==> src/rtl/smplfifo_drain_pkg.sv <==
// smplfifo_drain_pkg
//   Shared types and helpers for the sample-FIFO drain arbiter.
//   - drain_state_e : arbiter FSM states (ARB searches, XFER drains one channel)
//   - chan_width()  : width of a channel index for a given channel count
package smplfifo_drain_pkg;

    typedef enum logic [0:0] {
        ST_ARB  = 1'b0,
        ST_XFER = 1'b1
    } drain_state_e;

    // A single channel still needs a one-bit tag so ports never collapse to zero width.
    function automatic int chan_width(input int n);
        return (n > 1) ? $clog2(n) : 1;
    endfunction

endpackage

==> src/rtl/smplfifo_drain_arb_rr_pick.sv <==
// rr_pick
//   Combinational rotating-priority encoder. Returns the first asserted
//   request at or after the start pointer, wrapping modulo NCH.
// Ports:
//   req   in  NCH  request vector
//   start in  CW   channel with highest priority (must be < NCH)
//   found out 1    at least one request is asserted
//   idx   out CW   index of the winning request (0 when none)
module rr_pick
    import smplfifo_drain_pkg::*;
#(
    parameter int  NCH = 4,
    localparam int CW  = chan_width(NCH)
) (
    input  logic [NCH-1:0] req,
    input  logic [CW-1:0]  start,
    output logic           found,
    output logic [CW-1:0]  idx
);

    logic [2*NCH-1:0] dbl;
    logic [NCH-1:0]   rot;
    int               off;
    int               sum;

    // Rotate the request vector so bit k of rot is channel (start+k) mod NCH.
    assign dbl = {req, req};
    assign rot = dbl[NCH-1:0] == '0 ? '0 : NCH'(dbl >> start);

    always_comb begin
        found = 1'b0;
        off   = 0;
        sum   = 0;
        idx   = '0;
        // Descending scan so the lowest rotated offset is the last to write.
        for (int k = NCH - 1; k >= 0; k--) begin
            if (rot[k]) begin
                found = 1'b1;
                off   = k;
            end
        end
        sum = int'(start) + off;
        if (sum >= NCH) begin
            sum = sum - NCH;
        end
        if (found) begin
            idx = CW'(sum);
        end
    end

endmodule

==> src/rtl/smplfifo_drain_arb.sv <==
// smplfifo_drain_arb
//   Round-robin drain scheduler for NCH sample FIFOs. One channel is granted
//   at a time and drained for up to i_burst+1 words; each popped word goes to
//   a registered output stream tagged with its channel.
// Ports:
//   i_clk, i_reset      clock, asynchronous active-high reset
//   i_en      [NCH]     per-channel enable mask
//   i_burst   [LGBURST] burst length minus one, captured at grant
//   i_empty_n [NCH]     per-FIFO non-empty flag
//   i_data    [NCH*BW]  per-FIFO head word, channel c at [c*BW +: BW]
//   o_rd      [NCH]     per-FIFO pop strobe (combinational, one-hot or zero)
//   o_valid, i_ready    output stream handshake
//   o_data    [BW]      output sample
//   o_chan    [CW]      source channel of o_data
//   o_first             word is the first of its grant
//   o_busy              a grant is active (FSM in XFER)
//
// Handshake: a word transfers on any rising edge where o_valid && i_ready.
// While o_valid && !i_ready the word, channel and first flag are held
// stable and no pop is issued. A new word can be loaded on the same edge
// the previous one is accepted, so each o_rd pulse yields exactly one
// transfer.
module smplfifo_drain_arb
    import smplfifo_drain_pkg::*;
#(
    parameter int  NCH     = 4,
    parameter int  BW      = 12,
    parameter int  LGBURST = 3,
    localparam int CW      = chan_width(NCH)
) (
    input  logic                 i_clk,
    input  logic                 i_reset,
    input  logic [NCH-1:0]       i_en,
    input  logic [LGBURST-1:0]   i_burst,
    input  logic [NCH-1:0]       i_empty_n,
    input  logic [NCH*BW-1:0]    i_data,
    output logic [NCH-1:0]       o_rd,
    output logic                 o_valid,
    input  logic                 i_ready,
    output logic [BW-1:0]        o_data,
    output logic [CW-1:0]        o_chan,
    output logic                 o_first,
    output logic                 o_busy
);

    localparam int            CNTW    = LGBURST + 1;
    localparam logic [CW-1:0] LAST_CH = CW'(NCH - 1);

    drain_state_e       state_q;
    drain_state_e       state_d;
    logic [CW-1:0]      r_ptr;
    logic [CW-1:0]      grant;
    logic [CNTW-1:0]    count;
    logic [LGBURST-1:0] len;
    logic               first;

    logic [NCH-1:0]     req;
    logic               pick_found;
    logic [CW-1:0]      pick_idx;
    logic [BW-1:0]      head [NCH];
    logic               grant_elig;
    logic               pop;
    logic               burst_done;

    assign req = i_en & i_empty_n;

    rr_pick #(
        .NCH   (NCH)
    ) u_pick (
        .req   (req),
        .start (r_ptr),
        .found (pick_found),
        .idx   (pick_idx)
    );

    for (genvar g = 0; g < NCH; g++) begin : g_head
        assign head[g] = i_data[g*BW +: BW];
    end

    // Enable and empty are looked at in the same cycle, so dropping i_en
    // blocks the very next pop.
    assign grant_elig = i_en[grant] && i_empty_n[grant];
    assign pop        = (state_q == ST_XFER) && grant_elig && (!o_valid || i_ready);
    // Count is one bit wider than len so len at its maximum still terminates.
    assign burst_done = (state_q == ST_XFER) &&
                        (pop ? (count == {1'b0, len}) : !grant_elig);
    assign o_busy     = (state_q == ST_XFER);

    always_comb begin
        o_rd = '0;
        if (pop) begin
            o_rd[grant] = 1'b1;
        end
    end

    // FSM state register
    always_ff @(posedge i_clk or posedge i_reset) begin
        if (i_reset) begin
            state_q <= ST_ARB;
        end else begin
            state_q <= state_d;
        end
    end

    // FSM next state
    always_comb begin
        state_d = state_q;
        case (state_q)
            ST_ARB:  if (pick_found) state_d = ST_XFER;
            ST_XFER: if (burst_done) state_d = ST_ARB;
            default: state_d = ST_ARB;
        endcase
    end

    // Grant, burst counter and round-robin pointer
    always_ff @(posedge i_clk or posedge i_reset) begin
        if (i_reset) begin
            r_ptr <= '0;
            grant <= '0;
            count <= '0;
            len   <= '0;
            first <= 1'b0;
        end else begin
            if (state_q == ST_ARB && pick_found) begin
                grant <= pick_idx;
                count <= '0;
                len   <= i_burst;
                first <= 1'b1;
            end
            if (pop) begin
                first <= 1'b0;
                count <= count + CNTW'(1);
            end
            // Next search starts just past the channel that was served.
            if (burst_done) begin
                r_ptr <= (grant == LAST_CH) ? '0 : grant + CW'(1);
            end
        end
    end

    // Output register
    always_ff @(posedge i_clk or posedge i_reset) begin
        if (i_reset) begin
            o_valid <= 1'b0;
            o_data  <= '0;
            o_chan  <= '0;
            o_first <= 1'b0;
        end else if (pop) begin
            o_valid <= 1'b1;
            o_data  <= head[grant];
            o_chan  <= grant;
            o_first <= first;
        end else if (i_ready) begin
            o_valid <= 1'b0;
        end
    end

endmodule
==> config.mk <==
export PLATFORM = asap7
export DESIGN_NAME = smplfifo_drain_arb
export DESIGN_NICKNAME = d
export VERILOG_FILES = /design/src/rtl/smplfifo_drain_pkg.sv /design/src/rtl/smplfifo_drain_arb_rr_pick.sv /design/src/rtl/smplfifo_drain_arb.sv
export SDC_FILE = /design/constraint.sdc
export NUM_CORES = 1
export LEC_CHECK = 0
export BUFFER_PORTS_ARGS = -buffer_cell BUFx2_ASAP7_75t_R
export CAP_MARGIN = 20
export CORE_ASPECT_RATIO = 1.75
export CORE_MARGIN = 0.5
export CORE_UTILIZATION = 41
export CORNER = BC
export CTS_CLUSTER_DIAMETER = 5
export CTS_CLUSTER_SIZE = 12
export DETAILED_ROUTE_END_ITERATION = 7
export PLACE_DENSITY_LB_ADDON = 0.25
export SLEW_MARGIN = 10
export SYNTH_ARGS = -nofsm -noshare
export SYNTH_HDL_FRONTEND = slang
export SYNTH_SLANG_ARGS = --single-unit
==> constraint.sdc <==
# times in ps, capacitances in fF
create_clock -name i_clk -period 225 [get_ports i_clk]
set_input_delay 11.25 -clock i_clk [delete_from_list [all_inputs] [get_ports i_clk]]
set_output_delay 11.25 -clock i_clk [all_outputs]
set_load 2 [all_outputs]
==> results of run 1 <==
## kinds of logic after synthesis
group                  Yosys count
buffers and inverters           38
other                            1
flip-flops                      29
AND/OR/NAND/NOR                 81
XOR/XNOR                         4
AO/OA/AOI/OAI                   80
## registers in the layout, summed over array words and instances (netlist names)
signal / count
o_data: 12
o_busy: 1
first: 1
count: 4
r_ptr: 2
o_first: 1
grant: 2
len: 3
o_chan: 2
o_valid: 1
## layer usage
| layer | share of wire | up-vias | wire (um) | global-route usage |
|---|---|---|---|---|
| M1 | - | 1020 | - | - |
| M2 | 0.33 | 1326 | 227 | 0.186 |
| M3 | 0.54 | 155 | 371 | 0.216 |
| M4 | 0.070 | 50 | 48 | 0.0284 |
| M5 | 0.058 | 0 | 40 | 0.0415 |
| M6 | 0 | 0 | 0 | 0 |
| M7 | 0 | - | 0 | 0 |
## placed cells by master (no fill, tap or decap)
cell type,netlist,final
DFFASRHQNx1,29,29
BUFx4,0,5
AO21x1,33,33
BUFx8,0,1
TIEHIx1,1,29
XNOR2x2,4,4
OAI21x1,4,4
NAND2x1,13,13
AND4x1,1,1
NOR3x1,2,2
AOI22x1,3,3
BUFx3,1,20
AND2x2,30,30
OA21x2,10,10
AO21x2,8,8
OR3x1,5,5
BUFx6f,1,1
INVx2,0,1
AND3x1,8,8
OA211x2,14,14
OR4x1,2,2
INVx3,1,2
OR5x1,2,2
INVx1,24,23
AOI21x1,4,4
BUFx2,11,87
AOI211x1,1,1
NOR2x1,2,2
OA31x2,2,2
NAND3x1,1,1
INVx4,0,1
OR2x2,15,15
AO32x1,1,1
## final cells by class
| class | instances | area, um^2 |
|---|---|---|
| fillers | 434 | 29.2 |
| inverters | 25 | 1.14 |
| multi-input cells | 165 | 16.5 |
| well taps | 82 | 2.39 |
| tie cells | 29 | 1.27 |
| clock buffers | 6 | 0.685 |
| flip-flops and latches | 29 | 11.0 |
| clock inverters | 2 | 0.160 |
| repair buffers | 108 | 8.24 |
## worst register-to-register path: cells and delay by family, from the launching register on
kind            cells  stage delay [ps]
compound gates      2               38
buf+inv             2               28
flops               1               60
simple gates        3               80
## what timing repair did
| action | 4_1_cts | 5_1_grt |
|---|---|---|
| hold buffers | 8 | 0 |
| setup endpoints to repair | 4 | 9 |
| endpoints found under the hold margin | 33 | 0 |
| gates cloned | 1 | 0 |
| resized for setup | 3 | 5 |
| pin swaps | 3 | 1 |
| setup buffers | 5 | 4 |
## power by group
group          total [mW]  switching [mW]  internal [mW]
registers           0.391          0.0667          0.324
clock network       0.154          0.0760         0.0779
logic               0.934           0.422          0.512
## per-stage QoR
stage | TNS, ps | hold slack, ps
2_1_floorplan | 0 | 16.1
3_3_place_gp | 0 | 27.6
3_5_place_dp | 0 | 27.7
4_1_cts | 0 | 4.47
5_1_grt | -2.42 | 3.17
6_report | 0 | 4.39
## worst paths after layout
path                             endpoint  slack (ps)  depth (start not counted)          from
worst max-delay path              o_rd[1]           4                          6      grant[0]
worst min-delay path            o_data[8]           4                          4       i_reset
worst max register to register   count[3]           5                          7      grant[0]
worst min register to register   count[3]          41                          1      count[3]
max in group asynchronous          o_busy         203                          4       i_reset
min in group i_clk               grant[1]           5                          4  i_empty_n[1]
==> flow_summary.json, run 1 <==
{
  "hold_violations": 0,
  "fin_cells": 446,
  "worstSetupStartpointType": "flop",
  "yosys.area.top_type": "DFFASRHQNx1",
  "track_usage": 0.0971,
  "numCtsBuffers": 5,
  "synthCells": 233,
  "synth-main-ff-cell": "DFFASRHQNx1",
  "drt.antenna.violating_nets": 0,
  "grt_pass1_wl_um": 1120,
  "initial_utilization": 0.421,
  "globalRouteOverflowTotal": 0,
  "path_delay_family": "flip-flops",
  "cp-end-kind": "primary output",
  "port_buffers": 82,
  "drc": 0,
  "final_util": 0.587,
  "wirelength_um": 687,
  "required_ps": 214,
  "hp-class": "in -> async",
  "synth.most_common_cell": "AO21x1",
  "cp.arrival_ps": 210,
  "area_growth_pct": 39.3,
  "fp.dieH_um": 12.3,
  "ys_top_cells_by_count": "AO21x1, AND2x2, DFFASRHQNx1, INVx1, OR2x2",
  "ys_types": 29,
  "maxCapViolCount": 0,
  "final-setup-viol-count": 0,
  "wire_per_inst_um": 1.54,
  "path_clk_slew_ps": 16,
  "synth_xor_area_frac": 0.0216,
  "die_area_um2": 91.1,
  "fmax_ghz": 4.52,
  "drt_iter0_drc": 64,
  "outcome": "finished, final reports clean",
  "power.density_mw_per_mm2": 35700,
  "synth-async-reset-ratio": 1.00,
  "yosys.area_share.simple": 0.249,
  "die_w_um": 7.43,
  "fin_ws_ps": 3.60,
  "synth_seq_cells": 29,
  "clk_latency_ps": 41,
  "slew_headroom": 0.782,
  "fin_skew_ps": 2.69,
  "cp_num_buf_inv": 2,
  "final_cell_area_um2": 41.4,
  "cts_sinks": 29,
  "fp-row-count": 41,
  "place_congestion": 0.522,
  "crit_type": "reg -> out",
  "fin_crit_sh": 0.984,
  "synth_top_cell_area_share": 0.370,
  "grt_max_degree": 30,
  "synth-seq-area-share": 0.370,
  "cts_tree": "built",
  "dp_cells": 420,
  "layout.nets": 425,
  "first_global_vias": 2473,
  "diodes": 0,
  "leakage_nw": 22.4,
  "rsz0062_at_grt": "true",
  "drive_above_1_share": 0.552,
  "synth-compound-area-share": 0.285,
  "place_area_um2": 39.0,
  "critPathSlowestCell": "DFFASRHQNx1",
  "total_power_mw": 1.48,
  "htree_levels": 2,
  "dp_hpwl_um": 531,
  "path_max_fanout": 7,
  "synth_fa_ha_area_frac": 0,
  "cts_root_buffer": "BUFx4",
  "yosysWarnings": 1,
  "vias_per_cell": 5.72,
  "irDropWorstVdd_mv": 6.00,
  "synthesis.area_um2": 29.7,
  "synth_comb_area_leader": "compound AO/OA/AOI/OAI gates",
  "io_pins": 83,
  "period_minus_slack_ps": 221,
  "tightestPinTransition_ps": 69.6,
  "core-area_um2": 70.5,
  "path_cells": "NAND3x1 > OA211x2 > NOR3x1 > BUFx6f > AND3x1 > BUFx3",
  "synth_area_leaders": "DFFASRHQNx1, AO21x1, AND2x2",
  "slowest_delay_ps": 60,
  "slew_violations": 0,
  "avgSynthCellArea_um2": 0.127,
  "firstDrtPassIters": 2,
  "clockBufferDepth": 2,
  "vias": 2551,
  "post-place-ws_ps": 7.74
}
Power figures use the tool's default switching activity.
==> inputs of run 2 (changes only) <==
CELL_PAD_IN_SITES_DETAIL_PLACEMENT = 0   (was not set)
CELL_PAD_IN_SITES_GLOBAL_PLACEMENT = 2   (was not set)
CORE_UTILIZATION = 31   (was 41)
==> run 2 against run 1 <==
Total power decreased by 0.65%. First-iteration DRC count shrank 6.3%. Hold slack got worse by 0.89 ps. Clock-buffer cell count unchanged. Critical path depth rose by 1. Maximum frequency grew 0.80%. Design area is 0.74% higher. Cell count rose by 1.8%. Critical path type unchanged. Critical endpoint is now o_rd[3]. Largest cell class unchanged.
==> flow_summary.json, run 2 (synthesized netlist as in run 1, its figures left out) <==
{
  "outcome": "finished, final reports clean",
  "vias": 2509,
  "vias_per_cell": 5.53,
  "wirelength_um": 714,
  "track_usage": 0.0795,
  "firstDrtPassIters": 4,
  "cts_sinks": 29,
  "initial_utilization": 0.319,
  "final_cell_mix": "BUFx2, AO21x1, AND2x2",
  "hold_slack_ps": 3.49,
  "endpoint": "o_rd[3]",
  "slew_violations": 0,
  "htree_levels": 2,
  "power_frac_comb": 0.634,
  "die_area_um2": 117,
  "globalRouteOverflowTotal": 0,
  "multiInputGateArea_um2": 16.8,
  "die_w_um": 8.40,
  "period_minus_slack_ps": 220,
  "io_pins": 83,
  "grt_pass1_wl_um": 1140,
  "port_buffers": 82,
  "fin_cells": 454,
  "worstRegToRegCells": 8,
  "internal_power_uw": 904,
  "cts_root_buffer": "BUFx4",
  "startpoint": "grant[0]",
  "cp.arrival_ps": 208,
  "p_clk_frac": 0.105,
  "fin_crit_sh": 0.976,
  "cts_tree": "built",
  "n_fill_cell": 539,
  "cp-end-kind": "primary output",
  "swShare": 0.385,
  "pwr-share-seq": 0.261,
  "hp-class": "in -> async",
  "drc": 0,
  "wire_per_inst_um": 1.57,
  "switchingPower_uw": 566,
  "fin_skew_ps": 2.21,
  "place_congestion": 0.515,
  "drt_iter0_drc": 60,
  "drt.antenna.violating_nets": 0,
  "hold_violations": 0,
  "tightestPinTransition_ps": 78.5,
  "first_global_vias": 2547,
  "layout.nets": 421,
  "place_area_um2": 39.4,
  "crit_type": "reg -> out",
  "rsz0062_at_grt": "true",
  "drive_above_1_share": 0.550,
  "largest_reg_flops": 12,
  "fp-row-count": 47,
  "irDropWorstVdd_mv": 5.96,
  "reg_top3": "o_data (12), count (4), len (3)",
  "mostFrequentLayoutCell": "BUFx2",
  "clockBufferDepth": 2,
  "final-setup-viol-count": 0,
  "path_max_fanout": 8,
  "dp_cells": 432,
  "regMostFlops": "o_data",
  "core-area_um2": 93.2,
  "worstSetupStartpointType": "flop",
  "required_ps": 214,
  "fp.dieH_um": 13.9,
  "r2r_setup_slack_ps": 8,
  "clk_latency_ps": 41,
  "diodes": 0,
  "numCtsBuffers": 5,
  "slew_headroom": 0.755,
  "area_growth_pct": 40.4,
  "total_power_mw": 1.47,
  "path_clk_slew_ps": 16,
  "r2r-end": "o_data[5]",
  "power.density_mw_per_mm2": 35300,
  "grt_max_degree": 30,
  "leakage_nw": 22.3,
  "reg2reg_from": "grant[0]",
  "dp_hpwl_um": 543,
  "final_cell_area_um2": 41.7,
  "fmax_ghz": 4.55,
  "seq_area_um2": 11.0,
  "maxCapViolCount": 0
}
==> run 2: cell types whose count changed in the layout (fill, tap and decap cells not counted), sizes merged <==
cell	before	now
BUF	114	110
==> run 2: timing repair <==
item / in CTS / in global routing
gates resized for setup: 1 / 5
hold buffers: 8 / 0
endpoints found under the setup margin: 4 / 4
pin swaps: 2 / 3
cloned: 1 / 0
setup buffers: 2 / 3
hold endpoints to repair: 33 / 0
==> run 2: critical path, stage by stage (launching register included) <==
cell and delay (ps):
DFFASRHQNx1 43, BUFx6f 17, NAND3x2 7, OA211x2 34, NOR3x2 12, BUFx6f 17
AND3x1 18, BUFx3 14
==> run 2: metrics by stage <==
stage          worst slack, ps   util  TNS, ps
6_report                  5.37  0.447        0
5_1_grt                  -2.34  0.447    -6.57
3_5_place_dp              21.6  0.422        0
3_3_place_gp              25.7  0.422        0
2_1_floorplan             40.4      -        0
4_1_cts                   2.41  0.442        0
==> run 2: worst min-delay path by stage <==
stage	start	endpoint	slack, ps	cells past startpoint
floorplan	i_burst[1]	len[1]	16	1
global placement	i_burst[0]	len[0]	28	2
global route	i_reset	o_first	3	4
CTS	i_empty_n[0]	o_busy	5	4
detailed placement	i_burst[0]	len[0]	28	2
finish	i_reset	o_data[1]	3	4
==> run 2: layer usage <==
| metal | GRT usage | wire [um] | vias up |
|---|---|---|---|
| M1 | - | - | 1010 |
| M2 | 0.156 | 239 | 1324 |
| M3 | 0.167 | 367 | 126 |
| M4 | 0.0207 | 51 | 49 |
| M5 | 0.0427 | 55 | 0 |
| M6 | 0 | 0 | 0 |
| M7 | 0 | 0 | - |
==> run 2: area by class of cell <==
class                      instances  area share
multi-input combinational        165       0.402
timing repair buffer             104       0.191
clock inverter                     2     0.00385
clock buffer                       6      0.0164
tap                               94      0.0658
inverter                          25      0.0269
tie                               29      0.0304
sequential                        29       0.264
==> run 2: power groups by stage <==
stage / sequential, mW / clock, mW / combinational [mW]
floorplan: 0.378 / 0 / 0.743
global placement: 0.397 / 0 / 0.879
detailed placement: 0.397 / 0 / 0.882
CTS: 0.385 / 0.156 / 0.921
global route: 0.390 / 0.162 / 0.977
finish: 0.384 / 0.154 / 0.932
